## src/rtl/octal_display_scanner.sv

```systemverilog
// octal_display_scanner: shows a 16-bit product as six time-multiplexed octal digits with
// leading-zero blanking; new products are swapped in only at frame boundaries.
module octal_display_scanner #(
  parameter int REFRESH_DIV = 50000,
  parameter int DIV_W = 16
) (
  input  logic        clk,
  input  logic        rst,
  input  logic [15:0] product_in,
  input  logic        product_valid,
  output logic        product_ready,
  input  logic        clear,
  output logic [2:0]  digit_bin,
  output logic [5:0]  digit_en,
  output logic        frame_done
);
  typedef enum logic {IDLE, SCAN} state_t;
  state_t state_q, state_d;
  logic [15:0] disp_q, disp_d, pend_q, pend_d;
  logic pend_v_q, pend_v_d;
  logic [2:0] idx_q, idx_d, msd;
  logic [DIV_W-1:0] pre_q, pre_d;
  logic [5:0] digit_en_q, digit_en_d;
  logic [2:0] digit_bin_q, digit_bin_d;
  logic frame_done_q, frame_done_d;
  logic accept, tick, wrap;
  logic [23:0] ext;
  logic [2:0] dig [8];
  assign product_ready = !pend_v_q;
  assign accept = product_valid && product_ready && !clear;
  assign tick = state_q == SCAN && pre_q == DIV_W'(REFRESH_DIV - 1);
  assign wrap = tick && idx_q == 3'd5;
  assign digit_en = digit_en_q;
  assign digit_bin = digit_bin_q;
  assign frame_done = frame_done_q;
  always_comb begin
    state_d = state_q;
    disp_d = disp_q;
    pend_d = pend_q;
    pend_v_d = pend_v_q;
    idx_d = idx_q;
    pre_d = pre_q;
    if (clear) begin
      state_d = IDLE;
      disp_d = '0;
      pend_v_d = 1'b0;
      idx_d = '0;
      pre_d = '0;
    end else if (state_q == IDLE) begin
      if (accept) begin
        state_d = SCAN;
        disp_d = product_in;
        idx_d = '0;
        pre_d = '0;
      end
    end else begin
      pre_d = tick ? '0 : pre_q + 1'b1;
      if (tick) idx_d = wrap ? 3'd0 : idx_q + 3'd1;
      if (wrap && pend_v_q) begin
        disp_d = pend_q;
        pend_v_d = 1'b0;
      end
      // accept needs !pend_v, so it never collides with the swap above
      if (accept) begin
        pend_d = product_in;
        pend_v_d = 1'b1;
      end
    end
    frame_done_d = wrap && !clear;
    ext = {8'b0, disp_d};
    for (int k = 0; k < 8; k++) dig[k] = ext[3*k +: 3];
    msd = '0;
    for (int k = 1; k < 6; k++) if (dig[k] != 3'd0) msd = 3'(k);
    digit_en_d = (state_d == SCAN && idx_d <= msd) ? 6'(1) << idx_d : '0;
    digit_bin_d = digit_en_d != '0 ? dig[idx_d] : '0;
  end
  always_ff @(posedge clk or posedge rst) begin
    if (rst) begin
      state_q <= IDLE;
      disp_q <= '0;
      pend_q <= '0;
      pend_v_q <= 1'b0;
      idx_q <= '0;
      pre_q <= '0;
      digit_en_q <= '0;
      digit_bin_q <= '0;
      frame_done_q <= 1'b0;
    end else begin
      state_q <= state_d;
      disp_q <= disp_d;
      pend_q <= pend_d;
      pend_v_q <= pend_v_d;
      idx_q <= idx_d;
      pre_q <= pre_d;
      digit_en_q <= digit_en_d;
      digit_bin_q <= digit_bin_d;
      frame_done_q <= frame_done_d;
    end
  end
endmodule

```

## config.mk

```make
export PLATFORM = asap7
export DESIGN_NAME = octal_display_scanner
export DESIGN_NICKNAME = d
export VERILOG_FILES = /design/src/rtl/octal_display_scanner.sv
export SDC_FILE = /design/constraint.sdc
export NUM_CORES = 1
export LEC_CHECK = 0
export BUFFER_PORTS_ARGS = -buffer_cell BUFx4_ASAP7_75t_R
export CAP_MARGIN = 20
export CORE_ASPECT_RATIO = 0.5
export CORE_UTILIZATION = 55
export CORNER = TC
export DETAILED_ROUTE_END_ITERATION = 10
export PLACE_DENSITY = 0.88
export REMOVE_ABC_BUFFERS = 1
export SETUP_SLACK_MARGIN = 40.0
export SYNTH_ARGS = -nofsm -noshare
export SYNTH_HDL_FRONTEND = slang
export SYNTH_SLANG_ARGS = --single-unit
```

## constraint.sdc

```tcl
# times in ps, capacitances in fF
create_clock -name clk -period 395 [get_ports clk]
set_input_delay 39.5 -clock clk [delete_from_list [all_inputs] [get_ports clk]]
set_output_delay 39.5 -clock clk [all_outputs]
set_load 0.5 [all_outputs]
```

## asap7_excerpts/config.mk

```make
# Excerpt of asap7/config.mk
# A value set with ?= is a default, which the design's own settings replace.
export DONT_USE_CELLS          = *x1p*_ASAP7* *xp*_ASAP7*
export DONT_USE_CELLS          += SDF* ICG*
export PLACE_DENSITY ?= 0.60
export MIN_ROUTING_LAYER       ?= M2
export MIN_CLK_ROUTING_LAYER   ?= M4
export MAX_ROUTING_LAYER       ?= M7
```

## asap7_excerpts/tech.lef

```lef
# Excerpt of asap7/lef/asap7_tech_1x_201209.lef
LAYER M1
  TYPE ROUTING ;
  DIRECTION VERTICAL ;
  PITCH 0.036 ;
  WIDTH 0.018 ;
END M1
LAYER M2
  TYPE ROUTING ;
  DIRECTION HORIZONTAL ;
  WIDTH 0.018 ;
  PITCH 0.045 0.036 ;
END M2
LAYER M3
  TYPE ROUTING ;
  DIRECTION VERTICAL ;
  PITCH 0.036 ;
  WIDTH 0.018 ;
END M3
LAYER M4
  TYPE ROUTING ;
  DIRECTION HORIZONTAL ;
  PITCH 0.048 ;
  WIDTH 0.024 ;
END M4
LAYER M5
  TYPE ROUTING ;
  DIRECTION VERTICAL ;
  PITCH 0.048 ;
  WIDTH 0.024 ;
END M5
LAYER M6
  TYPE ROUTING ;
  DIRECTION HORIZONTAL ;
  PITCH 0.064 ;
  WIDTH 0.032 ;
END M6
LAYER M7
  TYPE ROUTING ;
  DIRECTION VERTICAL ;
  PITCH 0.064 ;
  WIDTH 0.032 ;
  TYPE ROUTING ;
  DIRECTION VERTICAL ;
END M7
# Excerpt of asap7/lef/asap7sc7p5t_28_R_1x_220121a.lef
SITE asap7sc7p5t
  CLASS CORE ;
  SIZE 0.054 BY 0.270 ;
END asap7sc7p5t
```

## asap7_excerpts/setRC.tcl

```tcl
# Excerpt of asap7/setRC.tcl
# Resistance in kohm and capacitance in fF, per um of wire. Final timing uses extracted values instead.
set_layer_rc -layer M2 -resistance 4.62311E-02 -capacitance 1.84542E-01
set_layer_rc -layer M3 -resistance 3.63251E-02 -capacitance 1.53955E-01
set_layer_rc -layer M4 -resistance 2.03083E-02 -capacitance 1.89434E-01
set_layer_rc -layer M5 -resistance 1.93005E-02 -capacitance 1.71593E-01
set_layer_rc -layer M6 -resistance 1.18619E-02 -capacitance 1.76146E-01
set_layer_rc -layer M7 -resistance 1.25311E-02 -capacitance 1.47030E-01
set_wire_rc -signal -resistance 3.23151E-02 -capacitance 1.73323E-01
set_wire_rc -clock -resistance 5.13971E-02 -capacitance 1.44549E-01
```

## asap7_excerpts/cells.lib

```liberty
/* An excerpt, not the whole library; the values are those that the flow read. It holds, for a
   selection of cell families, the type with the most total area after synthesis (run 1). Some cells
   of the worst setup path after synthesis (run 1) are included. Some of that path's arcs have their
   delay table, in full. All files have the units and conditions of the first. Everything else is
   left out. */
/* asap7/lib/NLDM/asap7sc7p5t_INVBUF_RVT_TT_nldm_220122.lib.gz */
library (asap7sc7p5t_INVBUF_RVT_TT_nldm_211120) {
  delay_model : table_lookup;
  capacitive_load_unit (1,ff);
  leakage_power_unit : "1pW";
  time_unit : "1ps";
  voltage_unit : "1V";
  nom_temperature : 25;
  nom_voltage : 0.7;
  operating_conditions (PVT_0P7V_25C) {
    process : 1;
    temperature : 25;
    voltage : 0.7;
  }
  lu_table_template (delay_template_7x7_x1) {
    variable_1 : input_net_transition;
    variable_2 : total_output_net_capacitance;
  }
  cell (BUFx12f_ASAP7_75t_R) {
    area : 0.26244;
    pin (Y) {
      direction : output;
      function : "A";
      timing () {
        related_pin : "A";
        timing_sense : positive_unate;
        timing_type : combinational;
        cell_fall (delay_template_7x7_x1) {
          index_1 ("5, 10, 20, 40, 80, 160, 320");
          index_2 ("5.76, 11.52, 23.04, 46.08, 92.16, 184.32, 368.64");
          values ( \
            "16.2531, 18.6136, 22.5512, 29.5339, 42.7988, 68.9533, 121.104", \
            "18.1214, 20.4883, 24.4453, 31.4325, 44.7167, 70.8636, 122.995", \
            "21.6225, 23.9807, 27.9103, 34.9016, 48.1752, 74.3416, 126.496", \
            "27.5888, 30.0249, 34.0631, 41.1239, 54.4568, 80.5981, 132.747", \
            "35.7581, 38.3931, 42.6129, 49.87, 63.2443, 89.4197, 141.538", \
            "46.9161, 49.8208, 54.4359, 61.9201, 75.4442, 101.596, 153.748", \
            "62.2664, 65.6266, 70.7808, 78.7848, 92.6449, 118.666, 170.649" \
          );
        }
      }
    }
    pin (A) {
      direction : input;
      capacitance : 2.34288;
    }
  }
}
/* asap7/lib/NLDM/asap7sc7p5t_SEQ_RVT_TT_nldm_220123.lib */
library (asap7sc7p5t_SEQ_RVT_TT_nldm_220123) {
  cell (DFFASRHQNx1_ASAP7_75t_R) {
    area : 0.37908;
    leakage_power () {
      value : 288.555;
    }
    pin (QN) {
      direction : output;
      function : "IQN";
    }
    pin (CLK) {
      direction : input;
      capacitance : 0.462899;
    }
    pin (D) {
      direction : input;
      capacitance : 0.561679;
    }
    pin (RESETN) {
      direction : input;
      capacitance : 0.73979;
    }
    pin (SETN) {
      direction : input;
      capacitance : 1.07945;
    }
    ff (IQN,IQNN) {
      clear : "!SETN";
      clocked_on : "CLK";
      next_state : "!D";
      preset : "!RESETN";
    }
  }
}
/* asap7/lib/NLDM/asap7sc7p5t_SIMPLE_RVT_TT_nldm_211120.lib.gz */
library (asap7sc7p5t_SIMPLE_RVT_TT_nldm_211120) {
  lu_table_template (delay_template_7x7_x1) {
    variable_1 : input_net_transition;
    variable_2 : total_output_net_capacitance;
  }
  cell (AND3x1_ASAP7_75t_R) {
    area : 0.08748;
    leakage_power () {
      value : 100.76;
    }
    pin (Y) {
      direction : output;
      function : "(A * B * C)";
    }
    pin (A) {
      direction : input;
      capacitance : 0.589755;
    }
    pin (B) {
      direction : input;
      capacitance : 0.553015;
    }
    pin (C) {
      direction : input;
      capacitance : 0.55229;
    }
  }
  cell (AND4x1_ASAP7_75t_R) {
    area : 0.10206;
    pin (Y) {
      direction : output;
      function : "(A * B * C * D)";
      timing () {
        related_pin : "D";
        timing_sense : positive_unate;
        timing_type : combinational;
        cell_fall (delay_template_7x7_x1) {
          index_1 ("5, 10, 20, 40, 80, 160, 320");
          index_2 ("0.72, 1.44, 2.88, 5.76, 11.52, 23.04, 46.08");
          values ( \
            "15.9667, 18.724, 23.6997, 33.2189, 51.9858, 89.3761, 164.014", \
            "17.7459, 20.509, 25.4792, 35.0057, 53.7801, 91.169, 165.809", \
            "21.4189, 24.1359, 29.1128, 38.6305, 57.4073, 94.7998, 169.442", \
            "27.3522, 30.1761, 35.2053, 44.7367, 63.535, 100.932, 175.578", \
            "35.3536, 38.3396, 43.4464, 53.0912, 71.9501, 109.356, 183.979", \
            "46.1937, 49.467, 54.837, 64.4967, 83.3418, 120.844, 195.547", \
            "60.5173, 64.2591, 70.095, 79.9911, 98.8349, 136.101, 210.823" \
          );
        }
      }
    }
    pin (A) {
      direction : input;
      capacitance : 0.59462;
    }
    pin (B) {
      direction : input;
      capacitance : 0.552521;
    }
    pin (C) {
      direction : input;
      capacitance : 0.549304;
    }
    pin (D) {
      direction : input;
      capacitance : 0.567779;
    }
  }
  cell (NAND2x1_ASAP7_75t_R) {
    area : 0.08748;
    leakage_power () {
      value : 91.2355;
    }
    pin (Y) {
      direction : output;
      function : "(!A) + (!B)";
    }
    pin (A) {
      direction : input;
      capacitance : 0.990183;
    }
    pin (B) {
      direction : input;
      capacitance : 0.990331;
    }
  }
  cell (OR3x1_ASAP7_75t_R) {
    area : 0.08748;
    pin (Y) {
      direction : output;
      function : "(A) + (B) + (C)";
      timing () {
        related_pin : "C";
        timing_sense : positive_unate;
        timing_type : combinational;
        cell_fall (delay_template_7x7_x1) {
          index_1 ("5, 10, 20, 40, 80, 160, 320");
          index_2 ("0.72, 1.44, 2.88, 5.76, 11.52, 23.04, 46.08");
          values ( \
            "27.9606, 31.5357, 37.4773, 47.77, 66.8839, 104.335, 178.991", \
            "29.074, 32.6708, 38.621, 48.8835, 68.0187, 105.477, 180.134", \
            "31.1625, 34.7543, 40.6799, 50.9759, 70.111, 107.56, 182.219", \
            "34.8504, 38.4776, 44.4442, 54.7112, 73.8859, 111.315, 185.969", \
            "40.131, 43.9123, 50.0861, 60.5315, 79.814, 117.305, 191.944", \
            "47.9471, 51.9898, 58.5046, 69.3361, 88.8213, 126.511, 201.259", \
            "60.1479, 64.6324, 71.6151, 82.9485, 102.859, 140.383, 215.225" \
          );
        }
      }
    }
    pin (A) {
      direction : input;
      capacitance : 0.591509;
    }
    pin (B) {
      direction : input;
      capacitance : 0.553062;
    }
    pin (C) {
      direction : input;
      capacitance : 0.553348;
    }
  }
}
```

-- Use of the excerpt's cells after synthesis (run 1)
- instances and area (cell type ; count ; area of all instances (µm²)):
    DFFASRHQNx1 ; 63 ; 23.882
    NAND2x1 ; 45 ; 3.937
    AND3x1 ; 29 ; 2.537
    OR3x1 ; 20 ; 1.750
    AND4x1 ; 7 ; 0.714
    BUFx12f ; 1 ; 0.262
    other types (31) ; 218 ; 20.033
    total ; 383 ; 53.115

-- Cell delays on the worst setup path before layout (run 1)
Ideal clock, no wire load.
- kind: flip-flop to flip-flop
- launch clock arrival: 0.0 ps
- arc by arc (cell type ; pins ; edge in and out ; input slew (ps) ; fanout ; load (fF) ; cell delay (ps) ; output arrival (ps)):
    DFFASRHQNx1 ; CLK to QN ; rise to fall ; 0.0 ; 4 ; 2.97 ; 65.9 ; 65.9
    OR2x2 ; A to Y ; fall to fall ; 38.7 ; 4 ; 2.54 ; 34.3 ; 100.2
    OR5x1 ; E to Y ; fall to fall ; 15.4 ; 3 ; 1.65 ; 53.2 ; 153.3
    OR4x1 ; B to Y ; fall to fall ; 23.3 ; 1 ; 1.20 ; 41.0 ; 194.3
    BUFx6f ; A to Y ; fall to fall ; 17.5 ; 8 ; 6.57 ; 23.1 ; 217.5
    BUFx12f ; A to Y ; fall to fall ; 12.3 ; 10 ; 7.54 ; 19.6 ; 237.1
    OR3x1 ; C to Y ; fall to fall ; 9.7 ; 2 ; 1.70 ; 33.7 ; 270.8
    AND4x1 ; D to Y ; fall to fall ; 18.8 ; 1 ; 0.98 ; 21.9 ; 292.8
    AOI22x1 ; B1 to Y ; fall to rise ; 10.3 ; 1 ; 0.81 ; 14.4 ; 307.1
    AO211x2 ; B to Y ; rise to rise ; 20.8 ; 1 ; 0.46 ; 25.7 ; 332.9
    AO221x1 ; A1 to Y ; rise to rise ; 9.3 ; 1 ; 1.20 ; 29.9 ; 362.7
    BUFx6f ; A to Y ; rise to rise ; 17.6 ; 9 ; 5.15 ; 20.8 ; 383.6
    AND4x2 ; D to Y ; rise to rise ; 12.0 ; 1 ; 0.56 ; 34.2 ; 417.8
- arrival: 417.8 ps
- required time: 372.6 ps
- setup slack: -45.2 ps

==> key figures, run 1 <==
STA
  • WHS: 6.84 ps
  • Final hold vios: 0
  • Final setup skew: 4.11 ps
  • Max Slew Vio Count: 0
  • Max Fclk: 2.45 GHz
  • Period Utilization, post-route: 1.03
  • Worst-Margin Slew: 166 ps
  • RSZ-0062 raised after global routing: yes
  • Final min period: 408 ps
  • Relative slew slack: 0.480
  • Final setup viols: 9
  • Setup ws final: -13.3 ps

Yosys
  • Yosys cell types: 37
  • Mapped Avg Cell Area: 0.139 sq um
  • Synth async-reset ratio: 1.00
  • Yosys top cell area share: 0.450
  • Post-synth top cells: DFFASRHQNx1, NAND2x1, INVx1, AND3x1, BUFx2
  • Ys Warns: 1
  • Largest cells by area after synthesis: DFFASRHQNx1, NAND2x1, AND3x1
  • #FFs+latches synth: 63
  • Seq/Total Area, Yosys: 0.450
  • Most common cell in the netlist: DFFASRHQNx1
  • Synth area leader: DFFASRHQNx1
  • Main synth FF type: DFFASRHQNx1
  • Synth Instances: 383
  • Synth Cell Area: 53.1 sq um

Floorplanning
  • Die area: 142 sq um
  • Die height: 8.95 um
  • Initial Util: 0.569
  • Io pins: 31
  • CORE AREA: 93.3 sq um
  • Die W: 15.9 um
  • # rows: 25

Placed design
  • Gpl congestion: 0.564
  • Port bufs: 30
  • Dpl hpwl: 778 um
  • Worst slack at placement: -28.0 ps

Worst setup path
  • Critical-path top delay cell: DFFASRHQNx1
  • Launch point of the worst reg-to-reg path: pre_q[3]$_DFFE_PP0P_
  • Worst r2r dst: digit_en[3]$_DFF_PP0_
  • CP cell instances: OR4x1 > OR3x1 > OR4x1 > BUFx6f > OR3x1 > AND4x1 > AOI22x1 > AO211x2 > AO221x2 > AND4x2
  • Worst Setup Start Kind: flip-flop
  • Register-to-register setup slack: -13 ps
  • CP endpoint kind: flip-flop
  • Max FO, Critical Path: 7
  • R2r worst-path depth: 10
  • Crit path largest cell delay: 63 ps
  • CP required: 439 ps
  • Arr. time, crit path: 452 ps
  • Worst Setup Path Type: flip-flop to flip-flop

Cells and area
  • NumNets Final: 551
  • Fin util: 0.722
  • P&R area growth vs syn: 26.9%
  • Share of cells above drive strength 1: 0.375
  • Ant diodes: 0

Route
  • Post-DR vias/cell: 7.16
  • Antenna Violating Nets Remaining: 0
  • Routed vias: 4182
  • Drt drc: 0
  • Wire length per cell: 1.95 um
  • Drt pass-1 iters: 4
  • DRT iter0 DRCs: 117
  • Final wirelength: 1.14 mm

Power and ir drop
  • Pwr Total: 405 uW
  • P per Cell Area: 6020 mW/mm^2
  • Maximum VDD drop: 1960 uV
  • LEAKAGE: 0.0603 uW

CTS
  • H-tree lvl count: 3
  • CTS hold repair buffers: 0
  • Sink Count: 63
  • Clk Latency, worst-skew pair: 62 ps
  • CTS tree: built
  • Clock-pin slew on the worst setup and hold paths: 20 ps
  • Bufs on Longest Clock Path: 2
  • Root Buffer: BUFx4
  • CTS buffer count: 9

Status
  • Outcome: finished with violations
  • Failing checks: negative setup slack

Global route
  • Total grt overflow: 0
  • Pin count of the biggest net entering global routing: 35
  • GR Util All Layers: 0.101
  • Vias in the first global route: 3857
  • Global-route wire length before repair: 1.79 mm

Job
  • Max-Cap Viols: 0

Hold path
  • Worst min-delay path class: input pin to flip-flop
  • Hold Path Depth: 2
  • Worst Hold Launch: product_in[5]
  • WHS Endpoint: pend_q[5]$_DFFE_PP0P_
==> stage by stage <==
stage,setup TNS [ps],instances,area [sq um]
2_1_floorplan,-556,410,52.9
3_3_place_gp,-159,548,62.9
3_5_place_dp,-222,548,62.9
4_1_cts,-64.4,579,66.4
5_1_grt,-165,584,67.4
6_report,-114,584,67.4
==> critical path, delay by kind of cell (launching register included) <==
kind,cells,cell delay [ps]
and+or+nand+nor,6,214
buffers and inverters,1,26
DFF,1,63
AOI/OAI and AO/OA,3,85
==> cells by family after synthesis <==
logic type,share of synthesized area
simple gates,0.291
flops,0.450
buf+inv,0.0826
other cells,0.000823
compound gates,0.167
xor+xnor,0.00906
==> final cells by class <==
class                           count  area, sq um
Multi-Input combinational cell    252         25.4
Timing Repair Buffer              109         10.8
Fill cell                         395         25.9
Tie cell                           63         2.76
Sequential cell                    63         23.9
Tap cell                           50         1.46
Clock buffer                       14         1.62
Inverter                           33         1.50
==> cell usage in the layout, fill, tap and decap left out, types with 8 or more instances in the layout <==
master	synthesis	final
AND2x2	10	10
AND3x1	29	29
AO21x1	24	23
AO221x1	8	8
BUFx3	3	64
BUFx4	0	39
BUFx6f	2	14
DFFASRHQNx1	63	63
INVx1	32	29
NAND2x1	45	44
NOR2x1	20	19
OA21x2	22	22
OR2x2	14	13
OR3x1	20	20
TIEHIx1	1	63
==> where the power goes <==
| part | leakage [uW] | switching [uW] | internal (uW) |
|---|---|---|---|
| clock | 0.00200 | 61.7 | 73.0 |
| sequential | 0.00990 | 16.1 | 155 |
| combinational | 0.0484 | 47.7 | 51.5 |
| total | 0.0603 | 125 | 280 |
==> metal layers <==
metal  part of all wire  wire, um  track usage  vias up
M1                    -         -            -     1540
M6                    0         0            0        0
M4                 0.15       165       0.0407       43
M3                 0.51       585        0.204      386
M7                    0         0            0        -
M5                0.028        32       0.0296        0
M2                 0.31       353        0.217     2213
==> flip-flops by register name, summed over array words and instances (netlist names) <==
signal      flops
idx_q           3
pend_v_q        1
pre_q          16
frame_done      1
digit_bin       3
digit_en        6
pend_q         16
disp_q         16
state_q         1
==> repair_timing <==
action | in CTS | in global routing
pin swaps | 31 | 17
setup buffers | 14 | 5
setup endpoints to repair | 11 | 14
gates resized for setup | 12 | 9
cloned | 3 | 0
==> how the worst max path moves through the flow <==
| stage | to | start | slack (ps) | cells after the start |
|---|---|---|---|---|
| finish | digit_en[3]$_DFF_PP0_ | pre_q[3]$_DFFE_PP0P_ | -13 | 10 |
| global route | digit_en[3]$_DFF_PP0_ | pre_q[3]$_DFFE_PP0P_ | -20 | 10 |
| CTS | digit_en[2]$_DFF_PP0_ | pre_q[0]$_DFFE_PP0P_ | -9 | 10 |
| detailed placement | digit_en[3]$_DFF_PP0_ | pre_q[9]$_DFFE_PP0P_ | -28 | 10 |
| global placement | digit_en[3]$_DFF_PP0_ | pre_q[9]$_DFFE_PP0P_ | -21 | 10 |
| floorplan | digit_en[3]$_DFF_PP0_ | pre_q[8]$_DFFE_PP0P_ | -64 | 10 |
Power figures use the tool's default switching activity.
==> run 2: changes to the inputs <==
--- a/config.mk
+++ b/config.mk
@@ -8,12 +8,13 @@
 export BUFFER_PORTS_ARGS = -buffer_cell BUFx4_ASAP7_75t_R
 export CAP_MARGIN = 20
 export CORE_ASPECT_RATIO = 0.5
-export CORE_UTILIZATION = 55
+export CORE_UTILIZATION = 60
 export CORNER = TC
 export DETAILED_ROUTE_END_ITERATION = 10
-export PLACE_DENSITY = 0.88
+export PLACE_DENSITY = 0.9
 export REMOVE_ABC_BUFFERS = 1
 export SETUP_SLACK_MARGIN = 40.0
 export SYNTH_ARGS = -nofsm -noshare
 export SYNTH_HDL_FRONTEND = slang
 export SYNTH_SLANG_ARGS = --single-unit
+export TNS_END_PERCENT = 30
==> constraint.sdc (replaced) <==
# times in ps, capacitances in fF
create_clock -name clk -period 393 [get_ports clk]
set_input_delay 39.3 -clock clk [delete_from_list [all_inputs] [get_ports clk]]
set_output_delay 39.3 -clock clk [all_outputs]
set_load 0.5 [all_outputs]
==> run 2 against run 1 <==
  * The flow still finishes with violations (negative setup slack)
  * Non-clock buffer count is 14 lower
  * Sequential share of layout area increased by 1.3 points
  * Cell area down 3.6%
  * Clock power shrank 10%
  * Clock skew decreased by 0.15 ps
  * Combinational power up 0.7%
  * Die area decreased by 6.9%
  * Largest cell class unchanged
==> key figures, run 2 (same netlist as run 1, synthesis figures left out) <==
Worst setup path
  • Max FO, Critical Path: 12 (was 7)
  • CP endpoint: digit_en[2]$_DFF_PP0_ (was digit_en[3]$_DFF_PP0_)
  • CP endpoint kind: flip-flop (unchanged)
  • Worst Setup Path Type: flip-flop to flip-flop (unchanged)
  • Launch point of the worst reg-to-reg path: pre_q[2]$_DFFE_PP0P_ (was pre_q[3]$_DFFE_PP0P_)
  • CP top delay family: simple AND/OR/NAND/NOR gates (unchanged)
  • WP buf/inv: 1 (unchanged)
  • Critical-path top delay cell: DFFASRHQNx1 (unchanged)
  • Crit path largest cell delay: 63 ps (about the same)
  • CP cell instances: OR4x1 > OR3x1 > OR4x1 > BUFx6f > OR3x1 > AND4x1 > AOI22x1 > AO211x2 > AO221x2 > AND4x2 (unchanged)
  • CP required: 437 ps (was 439 ps)
  • Arr. time, crit path: 456 ps (was 452 ps)
  • WP depth: 10 (unchanged)
  • Worst r2r dst: digit_en[2]$_DFF_PP0_ (was digit_en[3]$_DFF_PP0_)
  • Register-to-register setup slack: -19 ps (was -13 ps)
  • Worst setup path start: pre_q[2]$_DFFE_PP0P_ (was pre_q[3]$_DFFE_PP0P_)
  • Worst Setup Start Kind: flip-flop (unchanged)
  • R2r worst-path depth: 10 (unchanged)

Global route
  • GR Util All Layers: 0.106 (was 0.101)
  • Vias in the first global route: 3680 (was 3857)
  • Pin count of the biggest net entering global routing: 48 (was 35)
  • Total grt overflow: 0 (unchanged)
  • Global-route wire length before repair: 1.78 mm (was 1.79 mm)

Power and ir drop
  • Clock power frac: 0.309 (was 0.332)
  • Pwr Total: 393 uW (was 405 uW)
  • LEAKAGE: 0.0548 uW (was 0.0603 uW)
  • Maximum VDD drop: 2220 uV (was 1960 uV)
  • Switching power: 127 uW (was 125 uW)
  • Logic gate share of total power: 0.254 (was 0.245)
  • Seq pwr share: 0.437 (was 0.423)
  • Internal power: 266 uW (was 280 uW)
  • P per Cell Area: 6050 mW/mm^2 (was 6020 mW/mm^2)
  • Sw Share: 0.324 (was 0.309)

STA
  • Relative slew slack: 0.537 (was 0.480)
  • Final hold vios: 0 (unchanged)
  • Worst-Margin Slew: 148 ps (was 166 ps)
  • Final setup skew: 3.96 ps (was 4.11 ps)
  • Setup ws final: -19.2 ps (was -13.3 ps)
  • Period Utilization, post-route: 1.05 (was 1.03)
  • Final setup viols: 9 (unchanged)
  • Max Slew Vio Count: 0 (unchanged)
  • Final min period: 412 ps (was 408 ps)
  • RSZ-0062 raised after global routing: yes (unchanged)
  • Max Fclk: 2.43 GHz (was 2.45 GHz)

Placed design
  • Dpl hpwl: 775 um (was 778 um)
  • Gpl congestion: 0.560 (was 0.564)
  • Post-Place Cell Area: 63.1 sq um (was 62.9 sq um)
  • Cell total after placement: 551 (was 548)
  • Port bufs: 30 (unchanged)

CTS
  • CTS buffer count: 9 (unchanged)
  • Bufs on Longest Clock Path: 2 (unchanged)
  • Root Buffer: BUFx4 (unchanged)
  • CTS tree: built (unchanged)
  • H-tree lvl count: 3 (unchanged)
  • Clk Latency, worst-skew pair: 62 ps (about the same)
  • Clock-pin slew on the worst setup and hold paths: 20 ps (about the same)
  • Sink Count: 63 (unchanged)

Route
  • DRT iter0 DRCs: 178 (was 117)
  • Post-DR vias/cell: 7.17 (was 7.16)
  • Drt drc: 0 (unchanged)
  • Antenna Violating Nets Remaining: 0 (unchanged)
  • Final wirelength: 1.09 mm (was 1.14 mm)
  • Drt pass-1 iters: 4 (unchanged)
  • Wire length per cell: 1.92 um (was 1.95 um)
  • Routed vias: 4074 (was 4182)

Cells and area
  • Post-route non-filler standard cell count: 568 (was 584)
  • Filler instances: 415 (was 395)
  • Ant diodes: 0 (unchanged)
  • Commonest cells after routing, fill and taps aside: DFFASRHQNx1, TIEHIx1, BUFx3, NAND2x1, BUFx4 (was BUFx3, DFFASRHQNx1, TIEHIx1, NAND2x1, BUFx4)
  • NumNets Final: 537 (was 551)
  • Largest registers: disp_q: 16 flops, pend_q: 16 flops, pre_q: 16 flops (unchanged)
  • Final instance area: 65.0 sq um (was 67.4 sq um)
  • Fin util: 0.758 (was 0.722)
  • Share of cells above drive strength 1: 0.344 (was 0.375)
  • P&R area growth vs syn: 22.3% (was 26.9%)

Hold path
  • Worst min-delay path class: input pin to flip-flop (unchanged)

Status
  • Outcome: finished with violations (unchanged)
  • Failing checks: negative setup slack (unchanged)

Floorplanning
  • Die area: 132 sq um (was 142 sq um)
  • Initial Util: 0.620 (was 0.569)
  • Die W: 15.3 um (was 15.9 um)
  • Io pins: 31 (unchanged)
  • CORE AREA: 85.7 sq um (was 93.3 sq um)
  • # rows: 24 (was 25)
  • Die height: 8.65 um (was 8.95 um)

Job
  • Max-Cap Viols: 0 (unchanged)
[run 2: layout make-up]
cell class	instances	area, sq um	share of cell area
clock buffers	13	1.31	0.0202
repair buffers	95	9.03	0.139
tie cells	63	2.76	0.0424
inverters	33	1.47	0.0227
multi-input cells	252	25.0	0.386
clock inverters	1	0.0729	0.00112
well taps	48	1.40	0.0215
flip-flops and latches	63	23.9	0.368
[run 2: worst min path at each step]
stage | to | depth (start not counted) | startpoint | slack (ps)
global placement | pre_q[1]$_DFFE_PP0P_ | 2 | rst | 64
CTS | pend_q[5]$_DFFE_PP0P_ | 2 | product_in[5] | 5
detailed placement | pre_q[2]$_DFFE_PP0P_ | 2 | rst | 65
global route | pend_q[10]$_DFFE_PP0P_ | 2 | product_in[10] | 4
floorplan | pend_q[0]$_DFFE_PP0P_ | 1 | product_in[0] | 50
finish | pend_q[11]$_DFFE_PP0P_ | 2 | product_in[11] | 7
[run 2: power by group through the flow]
stage,sequential [uW],combinational (uW),clock [uW]
4_1_cts,172,98.1,121
2_1_floorplan,175,70.4,0
3_3_place_gp,175,95.2,0
3_5_place_dp,175,96.4,0
5_1_grt,173,104,127
6_report,172,99.9,121
[run 2: repair_timing]
| item | CTS | global route |
|---|---|---|
| cloned | 1 | 0 |
| pin swaps | 12 | 6 |
| setup endpoints to repair | 12 | 12 |
| hold buffers | 1 | 0 |
| endpoints found under the hold margin | 16 | 0 |
| gates resized for setup | 2 | 1 |
| setup buffers | 0 | 1 |
[run 2: worst register-to-register path, stage by stage (launching register included)]
cell and delay, ps:
DFFASRHQNx1 63, OR4x1 46, OR3x1 38, OR4x1 39, BUFx6f 24, OR3x1 37
AND4x1 23, AOI22x1 17, AO211x2 31, AO221x2 39, AND4x2 37
[run 2: stage by stage]
step / setup TNS, ps / hold WS (ps) / worst slack [ps]
finish: -124 / 6.71 / -19.2
global route: -188 / 3.52 / -24.7
CTS: -91.4 / 5.43 / -14.8
detailed placement: -213 / 64.5 / -28.1
global placement: -171 / 64.2 / -23.2
floorplan: -578 / 50.0 / -65.8
[run 2: per-layer routing]
layer	GRT usage	wire length (um)	up-vias
M7	0	0	-
M6	0	0	0
M5	0.0354	39	0
M4	0.0319	147	43
M3	0.198	532	349
M2	0.257	368	2170
M1	-	-	1512
==> run 3: changes to the inputs <==
--- a/config.mk
+++ b/config.mk
@@ -8,10 +8,10 @@
 export BUFFER_PORTS_ARGS = -buffer_cell BUFx4_ASAP7_75t_R
 export CAP_MARGIN = 20
 export CORE_ASPECT_RATIO = 0.5
-export CORE_UTILIZATION = 60
+export CORE_UTILIZATION = 55
 export CORNER = TC
 export DETAILED_ROUTE_END_ITERATION = 10
-export PLACE_DENSITY = 0.9
+export PLACE_DENSITY = 0.88
 export REMOVE_ABC_BUFFERS = 1
 export SETUP_SLACK_MARGIN = 40.0
 export SYNTH_ARGS = -nofsm -noshare
==> constraint.sdc (replaced) <==
# times in ps, capacitances in fF
create_clock -name clk -period 350 [get_ports clk]
set_input_delay 35 -clock clk [delete_from_list [all_inputs] [get_ports clk]]
set_output_delay 35 -clock clk [all_outputs]
set_load 0.5 [all_outputs]
==> run 3 against run 2 <==
  * Worst hold slack worse by 3.7 ps
  * The run still ends with negative setup slack unresolved
  * Highest routed layer is now M6
  * Critical path type unchanged
  * Cell area up 5.1%
  * Core utilization down 2.6 points
  * Setup slack worse by 42 ps
  * Clock power up 24%
  * Non-clock buffer count up 32
  * Final cell count up 6.3%
  * Register-to-register slack worse by 42 ps
  * Via count up 5.2%
==> key figures, run 3 (same netlist as run 1, synthesis figures left out) <==
CTS
  • H-tree lvl count: 3 (unchanged)
  • Clk Latency, worst-skew pair: 63 ps (was 62 ps)
  • Bufs on Longest Clock Path: 2 (unchanged)
  • CTS buffer count: 9 (unchanged)
  • Clock-pin slew on the worst setup and hold paths: 20 ps (about the same)
  • Sink Count: 63 (unchanged)
  • Root Buffer: BUFx4 (unchanged)
  • CTS tree: built (unchanged)

Cells and area
  • Largest registers: disp_q: 16 flops, pend_q: 16 flops, pre_q: 16 flops (unchanged)
  • Ant diodes: 0 (unchanged)
  • Final instance area: 68.3 sq um (was 65.0 sq um)
  • NumNets Final: 569 (was 537)
  • Commonest non-fill, non-tap cell in the layout: BUFx3
  • Share of cells above drive strength 1: 0.392 (was 0.344)
  • Post-route non-filler standard cell count: 604 (was 568)
  • Commonest cells after routing, fill and taps aside: BUFx3, DFFASRHQNx1, TIEHIx1, NAND2x1, BUFx4 (was DFFASRHQNx1, TIEHIx1, BUFx3, NAND2x1, BUFx4)
  • Fin util: 0.732 (was 0.758)
  • P&R area growth vs syn: 28.5% (was 22.3%)

Global route
  • Vias in the first global route: 3947 (was 3680)
  • Pin count of the biggest net entering global routing: 35 (was 48)
  • Global-route wire length before repair: 1.82 mm (was 1.78 mm)
  • GR Util All Layers: 0.102 (was 0.106)
  • Total grt overflow: 0 (unchanged)

Floorplanning
  • Die height: 8.95 um (was 8.65 um)
  • Io pins: 31 (unchanged)
  • Initial Util: 0.569 (was 0.620)
  • CORE AREA: 93.3 sq um (was 85.7 sq um)
  • Die W: 15.9 um (was 15.3 um)
  • # rows: 25 (was 24)
  • Die area: 142 sq um (was 132 sq um)

Worst setup path
  • Critical-path top delay cell: DFFASRHQNx1 (unchanged)
  • CP endpoint kind: flip-flop (unchanged)
  • WP buf/inv: 1 (unchanged)
  • CP cell instances: OR2x2 > OR5x1 > OR4x1 > BUFx6f > OR3x1 > AND4x1 > AOI22x1 > AO211x2 > AO221x2 > AND4x2 (was OR4x1 > OR3x1 > OR4x1 > BUFx6f > OR3x1 > AND4x1 > AOI22x1 > AO211x2 > AO221x2 > AND4x2)
  • Max FO, Critical Path: 7 (was 12)
  • Arr. time, crit path: 455 ps (was 456 ps)
  • CP required: 394 ps (was 437 ps)
  • Crit path largest cell delay: 63 ps (about the same)
  • Worst Setup Start Kind: flip-flop (unchanged)
  • CP top delay family: simple AND/OR/NAND/NOR gates (unchanged)
  • Worst Setup Path Type: flip-flop to flip-flop (unchanged)

Route
  • Routed vias: 4285 (was 4074)
  • Post-DR vias/cell: 7.09 (was 7.17)
  • Drt pass-1 iters: 4 (unchanged)
  • Drt drc: 0 (unchanged)
  • DRT iter0 DRCs: 144 (was 178)
  • Antenna Violating Nets Remaining: 0 (unchanged)
  • Wire length per cell: 1.90 um (was 1.92 um)
  • Final wirelength: 1.15 mm (was 1.09 mm)

Power and ir drop
  • LEAKAGE: 0.0599 uW (was 0.0548 uW)
  • P per Cell Area: 6790 mW/mm^2 (was 6050 mW/mm^2)
  • Maximum VDD drop: 1930 uV (was 2220 uV)

STA
  • Final hold vios: 0 (unchanged)
  • Period Utilization, post-route: 1.17 (was 1.05)
  • RSZ-0062 raised after global routing: yes (unchanged)
  • Relative slew slack: 0.501 (was 0.537)
  • Setup ws final: -60.8 ps (was -19.2 ps)
  • Max Slew Vio Count: 0 (unchanged)
  • WHS: 2.98 ps (was 6.71 ps)
  • Final setup skew: 4.28 ps (was 3.96 ps)
  • Max Fclk: 2.43 GHz (about the same)
  • Final min period: 411 ps (was 412 ps)
  • Final setup viols: 12 (was 9)
  • Worst-Margin Slew: 160 ps (was 148 ps)

Placed design
  • Gpl congestion: 0.559 (was 0.560)
  • Port bufs: 30 (unchanged)
  • Post-Place Cell Area: 64.3 sq um (was 63.1 sq um)
  • Cell total after placement: 564 (was 551)
  • Dpl hpwl: 817 um (was 775 um)

Status
  • Outcome: finished with violations (unchanged)
  • Failing checks: negative setup slack (unchanged)

Job
  • Max-Cap Viols: 0 (unchanged)

Hold path
  • Worst min-delay path class: input pin to flip-flop (unchanged)
==> run 3: metrics by stage <==
stage | TNS [ps] | total power, uW | worst slack [ps]
detailed placement | -805 | 308 | -81.7
CTS | -566 | 458 | -60.1
floorplan | -1104 | 275 | -109
global route | -652 | 477 | -67.5
global placement | -746 | 306 | -77.0
finish | -570 | 463 | -60.8
==> run 3: final timing paths <==
check	start	end	slack, ps	cells past startpoint
worst max register to register	pre_q[9]$_DFFE_PP0P_	digit_en[2]$_DFF_PP0_	-61	10
worst max-delay path	pre_q[9]$_DFFE_PP0P_	digit_en[2]$_DFF_PP0_	-61	10
min in group asynchronous	rst	pre_q[6]$_DFFE_PP0P_	9	2
max in group asynchronous	rst	pend_q[14]$_DFFE_PP0P_	248	3
worst min register to register	pend_q[4]$_DFFE_PP0P_	pend_q[4]$_DFFE_PP0P_	72	2
worst min-delay path	product_in[6]	pend_q[6]$_DFFE_PP0P_	3	2
==> run 3: worst reg2reg max path, delay by kind of cell, from the launching register on <==
family / cells / stage delay (ps)
simple gates: 6 / 218
compound gates: 3 / 84
buf+inv: 1 / 28
flops: 1 / 63
==> run 3: report_power, final <==
part | switching, uW | total, uW | leakage, uW | internal (uW)
Clock | 71.6 | 150 | 0.00189 | 78.8
Combinational | 56.3 | 120 | 0.0481 | 63.8
Sequential | 17.6 | 193 | 0.00990 | 175
Total | 145 | 463 | 0.0599 | 318
==> run 3: layout make-up <==
cell class	count	area, sq um
Multi-Input combinational cell	252	25.1
Fill cell	434	25.0
Tap cell	50	1.46
Sequential cell	63	23.9
Timing Repair Buffer	127	12.0
Inverter	33	1.47
Clock buffer	16	1.63
Tie cell	63	2.76
==> run 3: per-layer routing <==
metal  up-vias  wire, um  global-route usage
M5           6        42              0.0360
M6           0         3                   0
M3         357       582               0.212
M1        1578         -                   -
M7           -         0                   0
M2        2290       369               0.219
M4          54       150              0.0332
==> run 3: what timing repair did <==
item / in CTS / in global routing
pin swaps: 36 / 24
hold buffers: 0 / 13
setup endpoints to repair: 26 / 42
resized for setup: 8 / 4
gates cloned: 2 / 1
endpoints found under the hold margin: 0 / 13
setup buffers: 6 / 2
